## src/rtl/jk_ff_monitor_pkg.sv

```systemverilog
`default_nettype none
// ============================================================================
// Module      : jk_ff_monitor_pkg
// Description : JK opcode encodings and monitor state encodings shared by the
//               flip-flop model, jk_next and jk_ff_monitor.
// Revision    : 1.0 - initial release
// ============================================================================
package jk_ff_monitor_pkg;

    localparam logic [1:0] c_JK_HOLD = 2'b00;
    localparam logic [1:0] c_JK_RST  = 2'b01;
    localparam logic [1:0] c_JK_SET  = 2'b10;
    localparam logic [1:0] c_JK_TOG  = 2'b11;

    localparam int unsigned c_ST_W = 2;

    localparam logic [c_ST_W-1:0] c_ST_IDLE  = 2'd0;
    localparam logic [c_ST_W-1:0] c_ST_SYNC  = 2'd1;
    localparam logic [c_ST_W-1:0] c_ST_CHECK = 2'd2;
    localparam logic [c_ST_W-1:0] c_ST_HALT  = 2'd3;

endpackage
`default_nettype wire

```

## src/rtl/jk_next.sv

```systemverilog
`default_nettype none
// ============================================================================
// Module      : jk_next
// Description : Combinational JK next-state function: exp_q is the value q
//               takes after one clock with excitation jk.
// Revision    : 1.0 - initial release
// ============================================================================
module jk_next
    import jk_ff_monitor_pkg::*;
(
    input  logic [1:0] jk,
    input  logic       q,
    output logic       exp_q
);

    always_comb begin
        exp_q = q;
        case (jk)
            c_JK_HOLD: exp_q = q;
            c_JK_RST:  exp_q = 1'b0;
            c_JK_SET:  exp_q = 1'b1;
            c_JK_TOG:  exp_q = ~q;
            default:   exp_q = q;
        endcase
    end

endmodule
`default_nettype wire

```

## src/rtl/jk_ff_monitor.sv

```systemverilog
`default_nettype none
// ============================================================================
// Module      : jk_ff_monitor
// Description : Checks an observed JK flip-flop against its next-state
//               function; counts checks and mismatches, records the first.
// Revision    : 1.0 - initial release
// ============================================================================
module jk_ff_monitor
    import jk_ff_monitor_pkg::*;
#(
    parameter int CNT_W       = 8,
    parameter bit STOP_ON_ERR = 1'b0
) (
    input  logic             clk,
    input  logic             reset,
    input  logic             en,
    input  logic             clr,
    input  logic [1:0]       jk,
    input  logic             q,
    input  logic             qb,
    output logic [CNT_W-1:0] check_cnt,
    output logic [CNT_W-1:0] err_cnt,
    output logic             err_pulse,
    output logic             err_sticky,
    output logic             first_exp,
    output logic [1:0]       first_jk,
    output logic             busy
);

    logic [c_ST_W-1:0] r_state;
    logic [c_ST_W-1:0] w_state_nxt;

    logic             r_exp_q;
    logic [1:0]       r_exp_jk;
    logic [CNT_W-1:0] r_check_cnt;
    logic [CNT_W-1:0] r_err_cnt;
    logic             r_err_pulse;
    logic             r_err_sticky;
    logic             r_first_exp;
    logic [1:0]       r_first_jk;

    logic w_exp_q;
    logic w_mismatch;
    logic w_check;
    logic w_sync;
    logic w_err;

    jk_next u_jk_next (
        .jk    (jk),
        .q     (q),
        .exp_q (w_exp_q)
    );

    assign w_mismatch = (q != r_exp_q) || (qb == q);
    assign w_check    = (r_state == c_ST_CHECK) && en;
    assign w_sync     = (r_state == c_ST_SYNC) && en;
    assign w_err      = w_check && w_mismatch;

    always_ff @(posedge clk or posedge reset) begin
        if (reset) begin
            r_state <= c_ST_IDLE;
        end else begin
            r_state <= w_state_nxt;
        end
    end

    // A paused CHECK drops back to SYNC: flip-flop edges were missed.
    always_comb begin
        w_state_nxt = r_state;
        if (clr) begin
            w_state_nxt = c_ST_IDLE;
        end else begin
            case (r_state)
                c_ST_IDLE:  if (en) w_state_nxt = c_ST_SYNC;
                c_ST_SYNC:  if (en) w_state_nxt = c_ST_CHECK;
                c_ST_CHECK: begin
                    if (!en) begin
                        w_state_nxt = c_ST_SYNC;
                    end else if (w_mismatch && STOP_ON_ERR) begin
                        w_state_nxt = c_ST_HALT;
                    end
                end
                c_ST_HALT:  w_state_nxt = c_ST_HALT;
                default:    w_state_nxt = c_ST_IDLE;
            endcase
        end
    end

    // Next expectation is always rebuilt from the observed q, which also
    // resynchronises the monitor after a mismatch.
    always_ff @(posedge clk or posedge reset) begin
        if (reset) begin
            r_exp_q      <= 1'b0;
            r_exp_jk     <= 2'b00;
            r_check_cnt  <= '0;
            r_err_cnt    <= '0;
            r_err_pulse  <= 1'b0;
            r_err_sticky <= 1'b0;
            r_first_exp  <= 1'b0;
            r_first_jk   <= 2'b00;
        end else if (clr) begin
            r_exp_q      <= 1'b0;
            r_exp_jk     <= 2'b00;
            r_check_cnt  <= '0;
            r_err_cnt    <= '0;
            r_err_pulse  <= 1'b0;
            r_err_sticky <= 1'b0;
            r_first_exp  <= 1'b0;
            r_first_jk   <= 2'b00;
        end else begin
            r_err_pulse <= w_err;
            if (w_sync || (w_check && (w_state_nxt != c_ST_HALT))) begin
                r_exp_q  <= w_exp_q;
                r_exp_jk <= jk;
            end
            if (w_check && (r_check_cnt != '1)) begin
                r_check_cnt <= r_check_cnt + 1'b1;
            end
            if (w_err && (r_err_cnt != '1)) begin
                r_err_cnt <= r_err_cnt + 1'b1;
            end
            if (w_err && !r_err_sticky) begin
                r_err_sticky <= 1'b1;
                r_first_exp  <= r_exp_q;
                r_first_jk   <= r_exp_jk;
            end
        end
    end

    assign check_cnt  = r_check_cnt;
    assign err_cnt    = r_err_cnt;
    assign err_pulse  = r_err_pulse;
    assign err_sticky = r_err_sticky;
    assign first_exp  = r_first_exp;
    assign first_jk   = r_first_jk;
    assign busy       = (r_state == c_ST_SYNC) || (r_state == c_ST_CHECK);

endmodule
`default_nettype wire

```

## config.mk

```make
export PLATFORM = ihp-sg13g2
export DESIGN_NAME = jk_ff_monitor
export DESIGN_NICKNAME = d
export VERILOG_FILES = /design/src/rtl/jk_ff_monitor_pkg.sv /design/src/rtl/jk_next.sv /design/src/rtl/jk_ff_monitor.sv
export SDC_FILE = /design/constraint.sdc
export NUM_CORES = 1
export LEC_CHECK = 0
export ABC_AREA = 1
export BUFFER_PORTS_ARGS = -buffer_cell sg13g2_buf_2
export CORE_UTILIZATION = 40
export DETAILED_ROUTE_END_ITERATION = 7
export HOLD_SLACK_MARGIN = 0.05
export PLACE_DENSITY = 0.66
export SLEW_MARGIN = 25
export SYNTH_ARGS = -nofsm -noshare
export SYNTH_HDL_FRONTEND = slang
export SYNTH_SLANG_ARGS = --single-unit
export TNS_END_PERCENT = 5
```

## constraint.sdc

```tcl
create_clock -name clk -period 1.65 [get_ports clk]
set_clock_uncertainty 0.05 [all_clocks]
set_input_delay 0.33 -clock clk [delete_from_list [all_inputs] [get_ports clk]]
set_output_delay 0.33 -clock clk [all_outputs]
set_load 0.01 [all_outputs]
```

==> metrics.yaml, run 1 <==
worst_setup_path:
  r2r_cells: 7
  crit_chain: "nand3_1, nor3_2, nand4_1, buf_1, nand3_1, nand2_1, nor2_1"
  max_stage_delay_ns: 0.23
  cp_slowest_cell: "dfrbpq_1"
  crit_type: "reg2reg"
  rrSetupSlack_ns: 0.37
  cp.arrival_ns: 1.31
  critPathCaptureType: "flip-flop"
  worstReg2RegStart: "check_cnt[0]"
  cp-start-kind: "flip-flop"
  required_ns: 1.68
  r2r-end: "check_cnt[1]"
  cp_max_fo: 5
  critical_path.most_common_cell: "nand3_1"
route:
  wl_per_cell_um: 19.5
  routed_wl_um: 4160
  wl_metal3_um: 1860
  vias: 1157
  metal4_length_um: 26
  dr.pass1.iters: 4
  ant_nets: 0
  drc: 0
  dr.first_iter.drc_count: 48
  wl_metal2_um: 2270
  avgViaCountPerCell: 5.43
global_routing:
  grt-ovfl-total: 0
  grt_pass1_vias: 1173
  antenna_found_initial: 0
  grtUsageTotal: 0.0490
  grt_max_degree: 9
  grt_pass1_wl_um: 6760
outcome:
  status: "finished clean"
timing:
  clock.fmax_mhz: 781
  post-route-period-util: 0.776
  min_period_ns: 1.28
  finalSetupTns_ns: 0
  final-max-slew-violation-count: 0
  setup_viol: 0
  whs_ns: 0.220
  slew_headroom: 0.903
  rsz0062_at_grt: "false"
  worst_slew_pin_slew_ns: 0.243
  drv_fanout: 0
  hold_viol: 0
synthesis:
  yosys.area.top_type: "dfrbpq_1"
  synth_fp_nets: 178
  synth_flop_cell: "dfrbpq_1"
  synth_xor_area_frac: 0.0178
  synth_cells: 170
  synth_comb_area_leader: "simple AND/OR/NAND/NOR gates"
  muxShareOfSynthArea: 0
  synthSimpleGateAreaFrac: 0.326
  synth_common_cells: "35 x nand2_1, 26 x dfrbpq_1, 26 x inv_1"
  synth-compound-area-share: 0.0629
  syn_avg_cell_area_sq_um: 14.4
  yosys-top-cells-area: "dfrbpq_1 52%, nand2_1 10%, nor2_1 6.5%"
  yosysMostFrequentCell: "nand2_1"
  synth_top_area_frac: 0.519
  yosysWarnings: 1
  synthDistinctLibCells: 17
  ys_seq_area_frac: 0.519
  ys_ff_latch: 26
  synth_area_sq_um: 2450
cts:
  clock_latency_ns: 0.20
  cts_buffers: 5
  holdBufCountCts: 0
  clk_pin_slew_worst_paths_ns: 0.05
  h-tree-depth: 2
  cts_resized: 0
  clock_path_buffers: 2
  cts_sinks: 26
  cts_setup_buffers: 0
  cts_root_buffer: "buf_4"
  cts_tree: "built"
worst_hold_path:
  holdPathEnd: "r_state[1]"
  hp-start: "clr"
  whs_path_depth: 2
  hold_path.class: "in2reg"
cells_and_area:
  drive_above_1_share: 0.183
  diodes: 0
  multi_input_area_sq_um: 998
  fin_nets: 221
  regArea_sq_um: 1270
  n_fill_cell: 368
  area_growth_pct: 15.5
job:
  max_cap_viol_count: 0
floorplanning:
  ios: 30
  die_area_sq_um: 12800
  dieWidth_um: 113
  die_h_um: 113
  rows: 20
  core_sq_um: 5880
  nWellTaps: 0
  initial_core_util: 0.417
placement:
  gp_congestion: 0.480
  io_buffers: 29
  hpwl_um: 3260
power_and_ir_drop:
  ir_drop_uv: 4790
  p_total_w: 0.00119
  powerDensity_nw_per_um2: 421
  p_leak_nw: 199
-- sequential cells by signal, summed over array words and instances, names as in the netlist --
signal and count:
first_exp 1, err_cnt 8, r_exp_jk 2, err_sticky 1, err_pulse 1, r_state 2
r_exp_q 1, check_cnt 8, first_jk 2
-- cells by family (layout without fill, tap and decap cells) --
logic type | after synthesis | in the layout
AND/OR/NAND/NOR | 95 | 95
flip-flops | 26 | 26
buffers and inverters | 29 | 72
AO/OA/AOI/OAI | 17 | 17
XOR/XNOR | 3 | 3
-- layout by cell type (no fill, tap or decap) --
cell type | netlist | routed
o21ai_1 | 6 | 6
a21oi_1 | 11 | 11
dfrbpq_1 | 26 | 26
nand2_1 | 35 | 35
nand4_1 | 6 | 6
nor2b_1 | 1 | 1
inv_1 | 26 | 28
nand2_2 | 3 | 3
xor2_1 | 3 | 3
nand3b_1 | 3 | 3
nor2_1 | 22 | 22
nor3_1 | 7 | 7
nor3_2 | 2 | 2
buf_2 | 1 | 29
nand3_1 | 16 | 16
buf_4 | 0 | 5
buf_1 | 1 | 10
-- stage by stage --
step / setup WS, ns / utilization / cells / instance area [sq um]
floorplan: 0.451 / - / 170 / 2450
global placement: 0.354 / 0.468 / 206 / 2750
detailed placement: 0.319 / 0.468 / 206 / 2750
CTS: 0.361 / 0.482 / 213 / 2830
global route: 0.221 / 0.482 / 213 / 2830
finish: 0.370 / 0.482 / 213 / 2830
-- cell type report --
| type | count | share of cell area |
|---|---|---|
| inverters | 26 | 0.0500 |
| flip-flops and latches | 26 | 0.450 |
| clock buffers | 5 | 0.0256 |
| multi-input cells | 115 | 0.352 |
| repair buffers | 39 | 0.119 |
| clock inverters | 2 | 0.00384 |
-- power breakdown --
group / switching, W / internal (W)
registers: 0.00000727 / 0.000870
clock network: 0.000132 / 0.000116
logic: 0.0000428 / 0.0000241
-- routing by layer --
layer   part of all wire  vias up  track usage
Metal1                 -      653            -
Metal2              0.55      498        0.121
Metal3              0.45        6       0.0797
Metal4            0.0063        0            0
Metal5                 0        -            0
-- worst max-delay path: cells and delay by family, from the launching register on --
| family | cells | cell delay [ns] |
|---|---|---|
| flip-flops | 1 | 0.23 |
| AND/OR/NAND/NOR | 6 | 0.72 |
| buffers and inverters | 1 | 0.16 |
-- how the worst max path moves through the flow --
stage	to	cells past startpoint	slack, ns	start
CTS	check_cnt[1]	7	0.36	check_cnt[0]
floorplan	check_cnt[2]	7	0.45	check_cnt[0]
finish	check_cnt[1]	7	0.37	check_cnt[0]
global route	check_cnt[1]	7	0.22	check_cnt[0]
global placement	err_cnt[0]	8	0.35	en
detailed placement	first_jk[0]	7	0.32	en
(Power assumes the default switching activity.)
==> inputs of run 2 (changes only) <==
Settings changed: ABC_AREA 1 to 0.
Clock period 1.65 ns to 1.2 ns, I/O delays scaled along.
==> metrics.yaml, run 2 <==
worst_hold_path:
  whs_path_depth: 2  # unchanged
  hold_path.class: "in2reg"  # unchanged
  holdPathEnd: "err_sticky"  # was r_state[1]
  hp-start: "clr"  # unchanged
worst_setup_path:
  path_delay_family: "compound AO/OA/AOI/OAI gates"  # was simple AND/OR/NAND/NOR gates
  max_stage_delay_ns: 0.21  # was 0.23 ns
  crit_type: "reg2reg"  # unchanged
  cp_slowest_cell: "dfrbpq_2"  # was dfrbpq_1
  rrSetupSlack_ns: 0.07  # was 0.37 ns
  r2r_cells: 6  # was 7
  cp_max_fo: 8  # was 5
  worstReg2RegStart: "r_state[1]"  # was check_cnt[0]
  required_ns: 1.21  # was 1.68 ns
  crit_chain: "nand3b_1, a221oi_1, buf_4, buf_8, nand3_1, a221oi_1"  # was nand3_1, nor3_2, nand4_1, buf_1, nand3_1, nand2_1, nor2_1
  critPathCaptureType: "flip-flop"  # unchanged
  cp.arrival_ns: 1.14  # was 1.31 ns
  cp-start-kind: "flip-flop"  # unchanged
  critPathBufInv: 2  # was 1
  critical_path.most_common_cell: "a221oi_1"  # was nand3_1
  r2r-end: "err_cnt[6]"  # was check_cnt[1]
timing:
  hold_viol: 0  # unchanged
  drv_fanout: 0  # unchanged
  whs_ns: 0.165  # was 0.220 ns
  clock.fmax_mhz: 887  # was 781 MHz
  final-max-slew-violation-count: 0  # unchanged
  rsz0062_at_grt: "true"  # was false
  setup_ws_ns: 0.0732  # was 0.370 ns
  slew_headroom: 0.895  # was 0.903
  min_period_ns: 1.13  # was 1.28 ns
  worst_slew_pin_slew_ns: 0.263  # was 0.243 ns
  post-route-period-util: 0.939  # was 0.776
  setup_viol: 0  # unchanged
power_and_ir_drop:
  clkPwrFrac: 0.211  # was 0.208
  p_leak_nw: 200  # was 199 nW
  internal_power_w: 0.00140  # was 0.00101 W
  seqPwrFrac: 0.720  # was 0.736
  powerDensity_nw_per_um2: 584  # was 421 nW/um^2
  p_sw_frac: 0.159  # was 0.153
  ir_drop_uv: 3280  # was 4790 uV
  power_frac_comb: 0.069  # was 0.056
  net-switching-power_w: 0.000265  # was 0.000182 W
cts:
  clock_path_buffers: 2  # unchanged
  clk_pin_slew_worst_paths_ns: 0.05  # about the same
  h-tree-depth: 2  # unchanged
  cts_buffers: 5  # unchanged
  cts_sinks: 26  # unchanged
  clock_latency_ns: 0.20  # about the same
  holdBufCountCts: 0  # unchanged
  cts_root_buffer: "buf_4"  # unchanged
  cts_tree: "built"  # unchanged
placement:
  io_buffers: 29  # unchanged
  dp_cells: 182  # was 206
  placed_area_sq_um: 2750  # unchanged
  preCtsSetupSlack_ns: -0.0101  # was 0.319 ns
  gp_congestion: 0.485  # was 0.480
  hpwl_um: 3520  # was 3260 um
synthesis:
  synth_common_cells: "26 x dfrbpq_1, 17 x a21oi_1, 14 x nor2b_1"  # was 35 x nand2_1, 26 x dfrbpq_1, 26 x inv_1
  yosysMostFrequentCell: "dfrbpq_1"  # was nand2_1
  synth_top_area_frac: 0.527  # was 0.519
  yosysWarnings: 1  # unchanged
  ys_ff_latch: 26  # unchanged
  ys_seq_area_frac: 0.527  # was 0.519
  yosys-top-cells-area: "dfrbpq_1 53%, a21oi_1 6.4%, nor2b_1 5.3%"  # was dfrbpq_1 52%, nand2_1 10%, nor2_1 6.5%
  synth_area_sq_um: 2420  # was 2450 sq um
  syn_avg_cell_area_sq_um: 16.9  # was 14.4 sq um
  synthDistinctLibCells: 24  # was 17
  synth_flop_cell: "dfrbpq_1"  # unchanged
  synth_fp_nets: 151  # was 178
  synth_cells: 143  # was 170
  yosys.area.top_type: "dfrbpq_1"  # unchanged
cells_and_area:
  final_common_cell: "buf_2"  # was nand2_1
  area_growth_pct: 18.2  # was 15.5%
  diodes: 0  # unchanged
  drive_above_1_share: 0.220  # was 0.183
  layout_common_cells: "32 x buf_2, 25 x dfrbpq_1, 17 x a21oi_1"  # was 35 x nand2_1, 29 x buf_2, 28 x inv_1
  fin_area_sq_um: 2860  # was 2830 sq um
  instances_no_fill: 191  # was 213
  fin_nets: 199  # was 221
floorplanning:
  core_sq_um: 5840  # was 5880 sq um
  die_area_sq_um: 12700  # was 12800 sq um
  initial_core_util: 0.414  # was 0.417
  die_h_um: 113  # about the same
  rows: 20  # unchanged
  ios: 30  # unchanged
  nWellTaps: 0  # unchanged
  dieWidth_um: 113  # about the same
global_routing:
  grt_pass1_vias: 1167  # was 1173
  antenna_found_initial: 0  # unchanged
  grt_pass1_wl_um: 7410  # was 6760 um
  grtUsageTotal: 0.0524  # was 0.0490
  grt_max_degree: 9  # unchanged
  grt-ovfl-total: 0  # unchanged
route:
  avgViaCountPerCell: 6.13  # was 5.43
  dr.pass1.iters: 4  # unchanged
  routed_wl_um: 4640  # was 4160 um
  drc: 0  # unchanged
  dr.first_iter.drc_count: 48  # unchanged
  wl_per_cell_um: 24.3  # was 19.5 um
  vias: 1170  # was 1157
  ant_nets: 0  # unchanged
job:
  max_cap_viol_count: 0  # unchanged
outcome:
  status: "finished clean"  # unchanged
==> run 2: changes by cell type after synthesis, moves of 5 or more <==
| cell | change |
|---|---|
| a21oi_1 | +6 |
| and4_1 | +5 |
| inv_1 | -13 |
| nand2_1 | -28 |
| nand3_1 | -6 |
| nor2_1 | -15 |
| nor2b_1 | +13 |
==> run 2: worst max-delay path by stage <==
stage | startpoint | end | cells after the start
CTS | r_state[0] | busy | 3
floorplan | en | first_exp | 5
global placement | qb | err_cnt[6] | 7
detailed placement | en | err_cnt[6] | 7
finish | r_state[1] | err_cnt[6] | 6
global route | check_cnt[2] | check_cnt[7] | 4
==> run 2: cells by family (layout without fill, tap and decap cells) <==
group | after synthesis | in the layout | synth area share
flip-flops | 26 | 26 | 0.527
AO/OA/AOI/OAI | 29 | 29 | 0.119
XOR/XNOR | 2 | 2 | 0.0120
multiplexers | 4 | 4 | 0.0300
AND/OR/NAND/NOR | 63 | 63 | 0.255
buffers and inverters | 19 | 67 | 0.0578
==> run 2: power by group through the flow <==
stage	clock network, W	logic, W	registers [W]
after floorplan	0	0.0000611	0.00122
after global placement	0	0.000103	0.00122
after global routing	0.000396	0.000124	0.00120
final	0.000352	0.000115	0.00120
after CTS	0.000366	0.000107	0.00120
after detailed placement	0	0.000105	0.00122
==> run 2: through the flow <==
step | total power (W) | setup TNS [ns] | utilization
after floorplan | 0.00128 | 0 | -
after global placement | 0.00132 | -0.00720 | 0.470
after detailed placement | 0.00132 | -0.0101 | 0.470
after CTS | 0.00167 | 0 | 0.485
after global routing | 0.00172 | -0.0232 | 0.489
final | 0.00167 | 0 | 0.489
==> run 2: final cells by class <==
cell class / count / area, sq um
clock buffer: 5 / 72.6
clock inverter: 2 / 10.9
fill: 345 / 2990
inverter: 13 / 70.8
multi-input combinational: 98 / 1000
sequential: 26 / 1280
timing repair buffer: 47 / 423
==> run 2: repair_timing <==
action	CTS	global route
endpoints found under the hold margin	0	0
gates resized for setup	0	2
endpoints found under the setup margin	0	10
setup buffers	0	2
==> run 2: routing by layer <==
metal   wire, um  share of wire  GRT usage  vias to the layer above
Metal3      2080           0.45     0.0849                        8
Metal1         -              -          -                      616
Metal5         0              0          0                        -
Metal4        22         0.0047          0                        0
Metal2      2540           0.55      0.130                      546
